`config.mk`:
```
export PLATFORM = ihp-sg13g2
export DESIGN_NAME = serv_uart_tx_flat
export DESIGN_NICKNAME = d
export VERILOG_FILES = /design/src/rtl/serv_uart_tx_if.sv /design/src/rtl/serv_uart_tx.sv /design/src/flat_wrapper.sv
export SDC_FILE = /design/constraint.sdc
export NUM_CORES = 1
export LEC_CHECK = 0
export ABC_AREA = 1
export BUFFER_PORTS_ARGS = -buffer_cell sg13g2_buf_2
export CAP_MARGIN = 25
export CORE_MARGIN = 20
export CORE_UTILIZATION = 35
export CTS_CLUSTER_DIAMETER = 80
export DETAILED_ROUTE_END_ITERATION = 16
export PLACE_DENSITY = 0.52
export SLEW_MARGIN = 20
export SYNTH_ARGS = -nofsm -noshare
export SYNTH_HDL_FRONTEND = slang
export SYNTH_SLANG_ARGS = --single-unit
export TNS_END_PERCENT = 5
```
`constraint.sdc`:
```
create_clock -name wb_clk_i -period 2.7 [get_ports wb_clk_i]
set_input_delay 0.675 -clock wb_clk_i [delete_from_list [all_inputs] [get_ports wb_clk_i]]
set_output_delay 0.675 -clock wb_clk_i [all_outputs]
set_load 0.01 [all_outputs]
```
`src/rtl/serv_uart_tx_if.sv`:
```
// Byte handshake between a serv core (producer) and the UART transmitter.
// Transfer happens on a cycle where valid_i && ready_o.
interface serv_uart_tx_if;
  logic [7:0] data_i;
  logic       valid_i;
  logic       ready_o;

  modport master (output data_i, output valid_i, input ready_o);
  modport slave  (input data_i, input valid_i, output ready_o);
endinterface

```
`src/rtl/serv_uart_tx.sv`:
```
// 8N1 UART transmitter fed by a small byte FIFO; drives one io pad (tx_o/oeb_o).
// state | meaning: IDLE line high, wait for data | START start bit | DATA 8 bits LSB first | STOP stop bit
module serv_uart_tx #(
  parameter int CLK_DIV    = 104,
  parameter int FIFO_DEPTH = 4
) (
  input  logic                        wb_clk_i,
  input  logic                        wb_rst_i,
  serv_uart_tx_if.slave               bus,
  output logic                        tx_o,
  output logic                        oeb_o,
  output logic                        busy_o,
  output logic [$clog2(FIFO_DEPTH):0] level_o
);

  localparam int              AW         = $clog2(FIFO_DEPTH);
  localparam int              LW         = AW + 1;
  localparam logic [LW-1:0]   FULL_LVL   = LW'(FIFO_DEPTH);
  localparam logic [15:0]     DIV_RELOAD = 16'(CLK_DIV - 1);

  localparam logic [1:0] ST_IDLE  = 2'd0;
  localparam logic [1:0] ST_START = 2'd1;
  localparam logic [1:0] ST_DATA  = 2'd2;
  localparam logic [1:0] ST_STOP  = 2'd3;

  logic [7:0]    mem_q [FIFO_DEPTH];
  logic [AW-1:0] wr_ptr_q, wr_ptr_d;
  logic [AW-1:0] rd_ptr_q, rd_ptr_d;
  logic [LW-1:0] level_q, level_d;
  logic          ready_q, oeb_q, busy_q;
  logic          tx_q, tx_d;
  logic [1:0]    state_q, state_d;
  logic [15:0]   div_q, div_d;
  logic [2:0]    bit_q, bit_d;
  logic [7:0]    shift_q, shift_d;
  logic          push, pop, bit_tick, fifo_nonempty;

  assign push          = bus.valid_i && ready_q;
  assign bit_tick      = (div_q == 16'd0);
  assign fifo_nonempty = (level_q != '0);

  always_comb begin
    wr_ptr_d = push ? wr_ptr_q + AW'(1) : wr_ptr_q;
    rd_ptr_d = pop  ? rd_ptr_q + AW'(1) : rd_ptr_q;
    level_d  = level_q + LW'(push) - LW'(pop);
  end

  always_comb begin
    state_d = state_q;
    div_d   = (state_q == ST_IDLE) ? div_q : div_q - 16'd1;
    bit_d   = bit_q;
    shift_d = shift_q;
    tx_d    = tx_q;
    pop     = 1'b0;
    case (state_q)
      ST_IDLE: begin
        tx_d = 1'b1;
        if (fifo_nonempty) begin
          pop     = 1'b1;
          shift_d = mem_q[rd_ptr_q];
          state_d = ST_START;
          div_d   = DIV_RELOAD;
          tx_d    = 1'b0;
        end
      end
      ST_START: begin
        if (bit_tick) begin
          state_d = ST_DATA;
          div_d   = DIV_RELOAD;
          bit_d   = 3'd0;
          tx_d    = shift_q[0];
        end
      end
      ST_DATA: begin
        if (bit_tick) begin
          div_d = DIV_RELOAD;
          if (bit_q == 3'd7) begin
            state_d = ST_STOP;
            tx_d    = 1'b1;
          end else begin
            shift_d = {1'b0, shift_q[7:1]};
            bit_d   = bit_q + 3'd1;
            tx_d    = shift_q[1];
          end
        end
      end
      ST_STOP: begin
        if (bit_tick) begin
          div_d = DIV_RELOAD;
          // Pending byte chains straight into the next start bit, no idle gap.
          if (fifo_nonempty) begin
            pop     = 1'b1;
            shift_d = mem_q[rd_ptr_q];
            state_d = ST_START;
            tx_d    = 1'b0;
          end else begin
            state_d = ST_IDLE;
            tx_d    = 1'b1;
          end
        end
      end
      default: begin
        state_d = ST_IDLE;
        tx_d    = 1'b1;
      end
    endcase
  end

  always_ff @(posedge wb_clk_i or posedge wb_rst_i) begin
    if (wb_rst_i) begin
      wr_ptr_q <= '0;
      rd_ptr_q <= '0;
      level_q  <= '0;
      ready_q  <= 1'b0;
      oeb_q    <= 1'b1;
      busy_q   <= 1'b0;
      tx_q     <= 1'b1;
      state_q  <= ST_IDLE;
      div_q    <= '0;
      bit_q    <= '0;
      shift_q  <= '0;
    end else begin
      wr_ptr_q <= wr_ptr_d;
      rd_ptr_q <= rd_ptr_d;
      level_q  <= level_d;
      // Reflects occupancy only, so a pop on a full FIFO reopens ready_o one cycle later.
      ready_q  <= (level_d != FULL_LVL);
      oeb_q    <= 1'b0;
      busy_q   <= (state_q != ST_IDLE) || fifo_nonempty;
      tx_q     <= tx_d;
      state_q  <= state_d;
      div_q    <= div_d;
      bit_q    <= bit_d;
      shift_q  <= shift_d;
    end
  end

  always_ff @(posedge wb_clk_i) begin
    if (push) mem_q[wr_ptr_q] <= bus.data_i;
  end

  assign bus.ready_o = ready_q;
  assign tx_o        = tx_q;
  assign oeb_o       = oeb_q;
  assign busy_o      = busy_q;
  assign level_o     = level_q;

endmodule

```
`src/flat_wrapper.sv`:
```
// flat-port wrapper written by rule: the top's interface ports become plain ports
module serv_uart_tx_flat 
#(
  parameter int CLK_DIV    = 104,
  parameter int FIFO_DEPTH = 4
)
  (wb_clk_i, wb_rst_i, tx_o, oeb_o, busy_o, level_o, bus_data_i, bus_valid_i, bus_ready_o);
  serv_uart_tx_if bus_i ();
  input  logic wb_clk_i;
  input  logic wb_rst_i;
  output logic tx_o;
  output logic oeb_o;
  output logic busy_o;
  output logic [$clog2(FIFO_DEPTH):0] level_o;
  input wire logic [$bits(bus_i.data_i)-1:0] bus_data_i;
  input wire logic [$bits(bus_i.valid_i)-1:0] bus_valid_i;
  output wire logic [$bits(bus_i.ready_o)-1:0] bus_ready_o;
  assign bus_i.data_i = bus_data_i;
  assign bus_i.valid_i = bus_valid_i;
  assign bus_ready_o = bus_i.ready_o;
  serv_uart_tx #(.CLK_DIV(CLK_DIV), .FIFO_DEPTH(FIFO_DEPTH)) u_core (.wb_clk_i(wb_clk_i), .wb_rst_i(wb_rst_i), .bus(bus_i), .tx_o(tx_o), .oeb_o(oeb_o), .busy_o(busy_o), .level_o(level_o));
endmodule
```
== Yosys cells after proc, flatten, opt, wreduce, memory -nomap -nowiden ==
Memories as Yosys holds them, arrays and structs flattened.
Index checks and enable logic that the tools add are counted.

* Memories kept: 1
* Register bits after elaboration: 40
* Memory bits (writable): 32
* Input bits: 11
* Word-level logic and storage cells: 73

* Reductions and logical operators: 13
* Muxes and demuxes: 31
* Equality and inequality tests: 11
* $add $sub $neg: 6

{| class="wikitable"
|+ Memories
! name !! depth !! bits a word !! read ports !! clocked after Yosys merged registers in !! wr ports !! RTL line !! RTL
|-
| u_core.mem_q || 4 || 8 || 1 || 0 || 1 || serv_uart_tx.sv:26 || <nowiki>logic [7:0] mem_q [FIFO_DEPTH];</nowiki>
|}

{| class="wikitable"
|+ Operators by type and width
! cell !! number
|-
| 16-bit 2-to-1 mux || 3
|-
| 8-bit 2-to-1 mux || 4
|-
| 16-bit one-hot mux with 2 select lines || 1
|-
| 8-bit one-hot mux with 3 select lines || 1
|-
| 16-bit logical NOT || 1
|-
| 16-bit by 1-bit subtractor with 16-bit output (second input constant) || 1
|-
| 1-bit 2-to-1 mux || 10
|-
| 2-bit 2-to-1 mux || 5
|-
| 2-bit by 1-bit != test with 1-bit output (second input constant) || 5
|-
| 3-bit 2-to-1 mux || 3
|-
| 2-bit one-hot mux with 4 select lines || 1
|-
| 4-bit AND reduction || 2
|-
| 3-bit one-hot mux with 2 select lines || 1
|-
| 3-bit nonzero test || 2
|-
| 5-bit AND reduction || 1
|-
| 2-bit by 1-bit adder with 2-bit output (second input constant) || 2
|-
| 2-bit equality test (second input constant) || 2
|-
| 1-bit one-hot mux with 4 select lines || 1
|-
| 2-bit nonzero test || 2
|-
| 3-bit by 1-bit adder with 3-bit output || 1
|-
| 3-bit by 1-bit adder with 3-bit output (second input constant) || 1
|-
| 3-bit equality test (second input constant) || 1
|-
| 3-bit != test (second input constant) || 1
|-
| 3-bit AND reduction || 1
|-
| 8 further kinds || 8
|}

== Depth between registers and ports, before layout ==
Gate-level depths: netlist of the first run.

* Depth in word-level cells: 6
* Depth in mapped cells: 13
* Depth with buffers taken out: 13

== Worst setup path after synthesis of the first run ==
Ideal clock, no wire load.

* Path type: input to register
* From: in bus_valid_i
* To: mem u_core.mem_q[2][6]
* Arrival: 1421 ps
* Stages on the path: 5
* Buffers on the path: 1
* Library setup time: 130 ps
* Slack: 1149 ps
* Path through: nand2_1 nor3_1 buf_1 nand2_1 o21ai_1

* Cells in the longest elaborated chain, start to end: 3

{| class="wikitable"
|+ RTL lines
! element !! RTL line !! RTL
|-
| start, declared || flat_wrapper.sv:16 || <nowiki>input wire logic [$bits(bus_i.valid_i)-1:0] bus_valid_i;</nowiki>
|-
| 1-bit logical AND || serv_uart_tx.sv:38 || <nowiki>assign push = bus.valid_i && ready_q;</nowiki>
|-
| 1-bit 2-to-1 mux || serv_uart_tx.sv:139 || <nowiki>if (push) mem_q[wr_ptr_q] <= bus.data_i;</nowiki>
|-
| 1-bit 2-to-1 mux (not written as such) || serv_uart_tx.sv:139 ||
|-
| end, declared || serv_uart_tx.sv:26 ||
|}

No other way between the ends.

== Worst setup path in the final report of the first run ==
* From: reg u_core.level_q[1], in the netlist u_core.level_o[1]
* To: reg u_core.shift_q[1]

* Cells in the longest elaborated chain, start to end: 4

{| class="wikitable"
|+ RTL lines
! element !! RTL line !! RTL
|-
| start, declared || serv_uart_tx.sv:29 || <nowiki>logic [LW-1:0] level_q, level_d;</nowiki>
|-
| start signal, assigned || serv_uart_tx.sv:125 || <nowiki>level_q <= level_d;</nowiki>
|-
| 3-bit nonzero test (*) || serv_uart_tx.sv:40 || <nowiki>assign fifo_nonempty = (level_q != '0);</nowiki>
|-
| 8-bit 2-to-1 mux (*) || -- ||
|-
| 8-bit 2-to-1 mux || -- ||
|-
| 8-bit one-hot mux with 3 select lines (*) || -- ||
|-
| end signal, assigned || serv_uart_tx.sv:134 || <nowiki>shift_q <= shift_d;</nowiki>
|-
| end, declared || serv_uart_tx.sv:35 || <nowiki>logic [7:0] shift_q, shift_d;</nowiki>
|}

Mark *: on every way between the ends. The rest lies on a longest branch, timed or not. The select of a mux whose other input is x is not followed.
A chain may end at the register's enable or synchronous reset.

==> flow_summary.toml, run 1 <==
[outcome]
status = "complete, but fails checks"
failed_checks = "fanout limit"

[global_route]
overflow = 0
grt_max_degree = 17
grt_pass1_wl_um = 16590
grt_pass1_vias = 2808
grt_usage = 0.04858
grt_antenna_before_repair = 0

[worst_setup_path]
start_kind = "register"
required_ns = 2.91
worst-path-buf-inv = 2
crit_slowest_cell = "nor3_1"
critPathKind = "reg2reg"
path_delay_family = "simple AND/OR/NAND/NOR gates"
worst_path_largest_cell_delay_ns = 0.35
crit_fanout = 8
ff2ff_path_depth = 7
end_kind = "register"
path_cells = "nor3_1 -> nor2_1 -> inv_1 -> a22oi_1 -> buf_1 -> o21ai_1 -> o21ai_1"
arrival_ns = 1.80
path_depth = 7
cpMostUsedCell = "o21ai_1"

[detailed_routing]
first_pass_iters = 4
viasPerCell = 5.346
ant_nets = 0
drt_drc_violations_left = 0
drtIter0Drc = 81
wl_metal2_um = 5367
wl_metal4_um = 141
wl_metal3_um = 4495
wl_per_cell_um = 20.33
routed-via-count = 2630
wirelength_um = 10000

[sta]
fin_ws_ns = 1.114
finalCriticalPeriod_ns = 1.586
fmax_mhz = 630.7
setup-violations-final = 0
grt_setup_unrepaired = "false"
final.setup_skew_ns = 0.005334
worstMarginPinSlew_ns = 0.4196
drv_fanout = 1
drv_slew = 0
slew_headroom = 0.8327
tns_ns = 0
finalHoldViolCount = 0
min_period_over_period = 0.5872
fin_hold_ws_ns = 0.2912

[flow_run]
drv_cap = 0

[placement]
place_ws_ns = 0.8901
port_buffers = 17
placed_cells = 467
place.gp.congestion = 0.4642
placed_area_mm2 = 0.006675
hpwlAfterDp_um = 7715

[cts]
cts_root_buffer = "buf_4"
cts_resized = 0
cts_max_level = 4
cts.sinks = 72
cts_tree = "built"
clk_path_buf_depth = 2
hold_buffers = 0
cts_made_buffers = 17
cts_setup_buffers = 0
path_clk_slew_ns = 0.03
clkLatencyLatePin_ns = 0.33

[logic_synthesis]
synthTopCellsByCount = "dfrbpq_1 (72), inv_1 (68), o21ai_1 (67), nand2_1 (52), nor2_1 (41)"
synth_top_cell_by_area = "dfrbpq_1"
ys_warn_count = 1
yosysTopAreaCellShare = 0.5693
synth_cell_type_count = 23
seq_area_frac_synth = 0.5693
yosysMostFrequentCell = "dfrbpq_1"
ys_top_cells_by_area = "dfrbpq_1 (57%), o21ai_1 (9.8%), nand2_1 (6.1%)"
avgSynthCellArea_um2 = 15.30
syn_area_mm2 = 0.006196
netlist_instances = 405
synth_flop_cell = "dfrbpq_1"
ys_ff_latch = 72

[power_and_ir_drop]
p_leak_nw = 642.5
powerDensity_mw_per_mm2 = 518.1
vdd_ir_drop_max_mv = 6.632
power_mw = 3.684

[floorplan]
fp.dieW_um = 173.1
rows = 34
nWellTaps = 0
initial_core_util = 0.3639
ios = 18
core_area_mm2 = 0.01703
die_area_mm2 = 0.02995
dieHeight_um = 173.1

[final_layout]
finalInstanceArea_mm2 = 0.007111
final_cells = 492
num-fill-cells = 1086
area_growth_pct = 14.76
final_core_util = 0.4176
num_antenna_cells = 0
nets = 497
drive_gt1_frac = 0.09350

[worst_hold_path]
hp-class = "reg2reg"
hold_depth = 2
cells in the final DEF (no fill, tap or decap):
| cell | count |
|---|---|
| a221oi_1 | 2 |
| a21oi_1 | 38 |
| nand4_1 | 1 |
| buf_1 | 26 |
| nor3_1 | 5 |
| buf_8 | 16 |
| nand3b_1 | 1 |
| buf_2 | 17 |
| inv_1 | 76 |
| xor2_1 | 2 |
| inv_2 | 1 |
| a22oi_1 | 2 |
| nand2_1 | 52 |
| nor2b_2 | 1 |
| nand3_1 | 16 |
| nor2_1 | 41 |
| buf_4 | 1 |
| nor2_2 | 5 |
| tiehi | 33 |
| dfrbpq_1 | 72 |
| a21oi_2 | 1 |
| nand2_2 | 4 |
| xnor2_1 | 6 |
| nand2b_1 | 6 |
| o21ai_1 | 67 |
final cells by class:
class	instances	area [um2]	area share
tie	33	239.5	0.03368
sequential	72	3527	0.4960
clock inverter	8	43.55	0.006124
clock buffer	17	391.9	0.05512
timing repair buffer	43	342.9	0.04823
inverter	69	377.4	0.05307
multi-input combinational	250	2188	0.3077
report_power, final:
group	switching, mW	total (mW)	internal, mW
sequential	0.120	2.08	1.96
combinational	0.548	0.859	0.311
clock	0.292	0.747	0.455
total	0.960	3.68	2.72
worst min-delay path: cells and delay by family (launching register included):
| family | cells | cell delay, ns |
|---|---|---|
| DFF | 1 | 0.18 |
| AOI/OAI and AO/OA | 1 | 0.04 |
| and+or+nand+nor | 1 | 0.04 |
worst paths after layout:
kind,start,to,slack (ns)
hold / removal,u_core.mem_q[1][1],u_core.mem_q[1][1],0.29
setup / recovery,u_core.level_o[1],u_core.shift_q[1],1.11
hold reg to reg,u_core.mem_q[1][1],u_core.mem_q[1][1],0.29
setup reg to reg,u_core.level_o[1],u_core.shift_q[1],1.11
max in group asynchronous,wb_rst_i,u_core.div_q[3],1.47
min in group asynchronous,wb_rst_i,u_core.div_q[2],0.71
registers in the layout (all words and copies together) (netlist names):
name and cells:
u_core.bus.ready_o 1, u_core.oeb_o 1, u_core.wr_ptr_q 2, u_core.shift_q 8, u_core.div_q 16, u_core.busy_o 1
u_core.tx_o 1, u_core.level_o 3, u_core.rd_ptr_q 2, u_core.mem_q 32, u_core.bit_q 3, u_core.state_q 2
logic make-up after synthesis:
logic type,Yosys count,synth area share
other,1,0.001171
XOR/XNOR,8,0.01874
buffers and inverters,82,0.07643
AND/OR/NAND/NOR,132,0.1701
AO/OA/AOI/OAI,110,0.1643
flip-flops,72,0.5693
routing by layer:
| metal | vias to the layer above | part of all wire | GRT usage |
|---|---|---|---|
| Metal5 | - | 0 | 0 |
| Metal4 | 0 | 0.014 | 0 |
| Metal3 | 23 | 0.45 | 0.07948 |
| Metal2 | 1121 | 0.54 | 0.1193 |
| Metal1 | 1486 | - | - |
Power figures use the tool's default switching activity.
==> run 2, diff against run 1 <==
==> constraint.sdc (replaced) <==
create_clock -name wb_clk_i -period 1.6 [get_ports wb_clk_i]
set_input_delay 0.4 -clock wb_clk_i [delete_from_list [all_inputs] [get_ports wb_clk_i]]
set_output_delay 0.4 -clock wb_clk_i [all_outputs]
set_load 0.01 [all_outputs]
==> flow_summary.toml, run 2 (synthesis gave the netlist of run 1 again) <==
[global_route]
grt_pass1_wl_um = 16780
grt_max_degree = 17
grt_usage = 0.04917
overflow = 0
grt_antenna_before_repair = 0
grt_pass1_vias = 2783

[outcome]
status = "complete, but fails checks"
failed_checks = "fanout limit"

[final_layout]
mostFrequentLayoutCells = "inv_1 (76), dfrbpq_1 (72), o21ai_1 (67)"
drive_gt1_frac = 0.1028
area_growth_pct = 15.70
reg.largest.list = "u_core.mem_q x32, u_core.div_q x16, u_core.shift_q x8"
final_cells = 496
final_core_util = 0.4210
regMostFlops = "u_core.mem_q"
final_common_cell = "inv_1"
num_antenna_cells = 0
nets = 501
largest_register_ff_count = 32

[detailed_routing]
routed-via-count = 2688
viasPerCell = 5.419
wl_per_cell_um = 20.55
first_pass_iters = 4
wirelength_um = 10190
drtIter0Drc = 68
ant_nets = 0
drt_drc_violations_left = 0

[power_and_ir_drop]
vdd_ir_drop_max_mv = 7.705
p_leak_nw = 643.2
powerDensity_mw_per_mm2 = 872.7

[floorplan]
dieHeight_um = 173.1
initial_core_util = 0.3639
nWellTaps = 0
core_area_mm2 = 0.01703
rows = 34
ios = 18
die_area_mm2 = 0.02995
fp.dieW_um = 173.1

[sta]
drv_fanout = 1
drv_slew = 0
finalHoldViolCount = 0
slew_headroom = 0.8735
setup-violations-final = 0
min_period_over_period = 0.8763
finalCriticalPeriod_ns = 1.402
final.setup_skew_ns = 0.003397
fmax_mhz = 713.3
grt_setup_unrepaired = "false"
worstMarginPinSlew_ns = 0.3173
tns_ns = 0

[worst_setup_path]
end_kind = "register"
crit_fanout = 5
worst-path-buf-inv = 2
crit_slowest_cell = "dfrbpq_1"
path_cells = "nor2_2 -> inv_1 -> nand2_1 -> inv_1 -> nor2_1 -> nand3_1 -> xnor2_1 -> nand2_1 -> nand2_1 -> nand2_1 -> nand2_2 -> nand2_2"
required_ns = 1.83
cpMostUsedCell = "nand2_1"
start_kind = "register"
path_delay_family = "simple AND/OR/NAND/NOR gates"
worst_path_largest_cell_delay_ns = 0.21
critPathKind = "reg2reg"
arrival_ns = 1.63
r2r_slack_ns = 0.20

[flow_run]
drv_cap = 0

[cts]
hold_buffers = 0
clkLatencyLatePin_ns = 0.34
cts.sinks = 72
cts_setup_buffers = 0
cts_max_level = 4
cts_root_buffer = "buf_4"
cts_made_buffers = 17
cts_resized = 0
cts_tree = "built"
clk_path_buf_depth = 2
path_clk_slew_ns = 0.03

[worst_hold_path]
hp-class = "in2reg"

[placement]
port_buffers = 17
place.gp.congestion = 0.4676
hpwlAfterDp_um = 7744
placed_cells = 471
-- run 2: cell count changes in the layout (fill, tap and decap cells not counted) --
cell and delta:
buf_4 +1, buf_2 +3, buf_8 +1, buf_1 -1
-- run 2: final timing paths --
check	end	startpoint	depth (start not counted)
worst max-delay path	u_core.bus.ready_o	u_core.state_q[0]	12
worst min-delay path	u_core.mem_q[2][5]	bus_data_i[5]	3
worst max register to register	u_core.bus.ready_o	u_core.state_q[0]	12
worst min register to register	u_core.mem_q[1][2]	u_core.mem_q[1][2]	2
max in group asynchronous	u_core.shift_q[4]	wb_rst_i	3
min in group asynchronous	u_core.wr_ptr_q[1]	wb_rst_i	2
-- run 2: final cells by class --
type	instances	area, um2
Fill cell	1076	9858
Multi-Input combinational cell	250	2188
Clock inverter	8	43.55
Inverter	69	377.4
Sequential cell	72	3527
Tie cell	33	239.5
Clock buffer	17	391.9
Timing Repair Buffer	47	401.0
-- run 2: through the flow --
stage                     power, mW  instance area [um2]  hold WS [ns]  worst slack [ns]
after global routing          6.631                 7169        0.2048           0.04228
after detailed placement      5.032                 6733        0.2825            0.2109
after global placement        4.997                 6733        0.2776            0.2441
final                         6.256                 7169        0.2356            0.1980
after floorplan               4.558                 6428        0.2657            0.2957
after CTS                     6.316                 7169        0.2214            0.2120
-- run 2: worst reg2reg max path: stages (launching register included) --
cell and delay, ns:
dfrbpq_1 0.21, nor2_2 0.11, inv_1 0.10, nand2_1 0.08, inv_1 0.05, nor2_1 0.10, nand3_1 0.21, xnor2_1 0.16
nand2_1 0.10, nand2_1 0.04, nand2_1 0.06, nand2_2 0.04, nand2_2 0.04
-- run 2: layer usage --
layer,global-route usage,share of wire,vias to the layer above,wire (um)
Metal5,0,0,-,0
Metal4,0,0.014,0,142
Metal3,0.07514,0.42,18,4317
Metal2,0.1277,0.56,1171,5731
Metal1,-,-,1499,-
-- run 2: power breakdown --
part           internal (mW)  switching (mW)
Combinational          0.547           0.943
Clock                  0.769           0.499
Sequential              3.30           0.194
==> run 3, diff against run 2 <==
==> constraint.sdc (replaced) <==
create_clock -name wb_clk_i -period 1.7 [get_ports wb_clk_i]
set_input_delay 0.425 -clock wb_clk_i [delete_from_list [all_inputs] [get_ports wb_clk_i]]
set_output_delay 0.425 -clock wb_clk_i [all_outputs]
set_load 0.01 [all_outputs]
==> flow_summary.toml, run 3 (synthesis gave the netlist of run 1 again) <==
[sta]
fin_ws_ns = 0.2408
slew_headroom = 0.8582
fmax_mhz = 685.3
worstMarginPinSlew_ns = 0.3555
final.setup_skew_ns = 0.004698
fin_hold_ws_ns = 0.2682
drv_fanout = 1
drv_slew = 0
grt_setup_unrepaired = "false"
finalCriticalPeriod_ns = 1.459
tns_ns = 0
finalHoldViolCount = 0
setup-violations-final = 0
min_period_over_period = 0.8584

[power_and_ir_drop]
p_int_mw = 4.352
vdd_ir_drop_max_mv = 5.218
clockPowerShare = 0.202
pwr-share-seq = 0.560
p_switching_mw = 1.550
powerDensity_mw_per_mm2 = 822.6
swShare = 0.2626
p_leak_nw = 641.9
p_comb_frac = 0.238
power_mw = 5.903

[worst_setup_path]
ff2ff_path_depth = 12
arrival_ns = 1.68
crit_fanout = 5
regToRegStartpoint = "u_core.state_q[0]"
end_kind = "register"
crit_start = "u_core.state_q[0]"
required_ns = 1.92
regToRegEndpoint = "u_core.bus.ready_o"
start_kind = "register"
r2r_slack_ns = 0.24
critPathKind = "reg2reg"

[final_layout]
drive_gt1_frac = 0.1044
finalInstanceArea_mm2 = 0.007176
num_antenna_cells = 0
reg.largest.list = "u_core.mem_q x32, u_core.div_q x16, u_core.shift_q x8"
final_common_cell = "inv_1"
regMostFlops = "u_core.mem_q"
area_growth_pct = 15.81
final_core_util = 0.4215
largest_register_ff_count = 32
final_cells = 498
mostFrequentLayoutCells = "inv_1 (76), dfrbpq_1 (72), o21ai_1 (67)"
nets = 503

[placement]
placed_cells = 473
place.gp.congestion = 0.4670
placed_area_mm2 = 0.006741
hpwlAfterDp_um = 7922
place_ws_ns = 0.2715
port_buffers = 17

[floorplan]
initial_core_util = 0.3639
rows = 34
fp.dieW_um = 173.1
nWellTaps = 0
core_area_mm2 = 0.01703
dieHeight_um = 173.1
die_area_mm2 = 0.02995
ios = 18

[global_route]
grt_pass1_vias = 2833
overflow = 0
use_metal2 = 0.1282
grt_usage = 0.04979
busiest_layer = "Metal2"
grt_pass1_wl_um = 17220
grt_max_degree = 17
grt_antenna_before_repair = 0
use_metal4 = 0
use_metal3 = 0.07697

[worst_hold_path]
hold_depth = 3
min_from = "bus_data_i[7]"
worstHoldEndpoint = "u_core.mem_q[2][7]"
hp-class = "in2reg"

[cts]
cts_setup_buffers = 0
path_clk_slew_ns = 0.03
cts_root_buffer = "buf_4"
cts.sinks = 72
cts_resized = 0
hold_buffers = 0
cts_made_buffers = 17
cts_max_level = 4
clkLatencyLatePin_ns = 0.33
cts_tree = "built"
clk_path_buf_depth = 2

[outcome]
failed_checks = "fanout limit"
status = "complete, but fails checks"

[detailed_routing]
wl_metal2_um = 5839
wl_metal4_um = 133
wirelength_um = 10420
wl_metal3_um = 4446
first_pass_iters = 4
viasPerCell = 5.528
drt_drc_violations_left = 0
wl_per_cell_um = 20.92
drtIter0Drc = 84
routed-via-count = 2753
ant_nets = 0

[flow_run]
drv_cap = 0
-- run 3: worst max path at each step --
| stage | slack [ns] | endpoint | depth (start not counted) |
|---|---|---|---|
| 2_1_floorplan | 0.37 | u_core.bit_q[0] | 1 |
| 4_1_cts | 0.26 | u_core.bus.ready_o | 12 |
| 5_1_grt | 0.05 | u_core.bus.ready_o | 12 |
| 6_report | 0.24 | u_core.bus.ready_o | 12 |
| 3_5_place_dp | 0.27 | u_core.bus.ready_o | 12 |
| 3_3_place_gp | 0.29 | u_core.bus.ready_o | 12 |
-- run 3: per-layer routing --
metal   vias to the layer above  part of all wire
Metal1                     1512                 -
Metal3                       24              0.43
Metal5                        -                 0
Metal2                     1217              0.56
Metal4                        0             0.013
-- run 3: area by class of cell --
class	count	area [um2]
Clock inverter	8	43.55
Tie cell	33	239.5
Timing Repair Buffer	49	408.2
Multi-Input combinational cell	250	2188
Fill cell	1079	9850
Clock buffer	17	391.9
Inverter	69	377.4
Sequential cell	72	3527
-- run 3: power by group through the flow --
stage | Combinational, mW | Sequential [mW] | Clock (mW)
after floorplan | 1.01 | 3.28 | 0
after CTS | 1.43 | 3.31 | 1.23
after global placement | 1.39 | 3.32 | 0
final | 1.40 | 3.31 | 1.19
after global routing | 1.63 | 3.34 | 1.30
after detailed placement | 1.42 | 3.33 | 0
-- run 3: critical path, cell delays in order, from the launching register on --
cell,delay (ns)
dfrbpq_1,0.22
nor2_2,0.11
inv_1,0.10
nand2_1,0.09
inv_1,0.05
nor2_1,0.11
nand3_1,0.22
xnor2_1,0.16
nand2_1,0.10
nand2_1,0.05
nand2_1,0.06
nand2_2,0.04
nand2_2,0.04
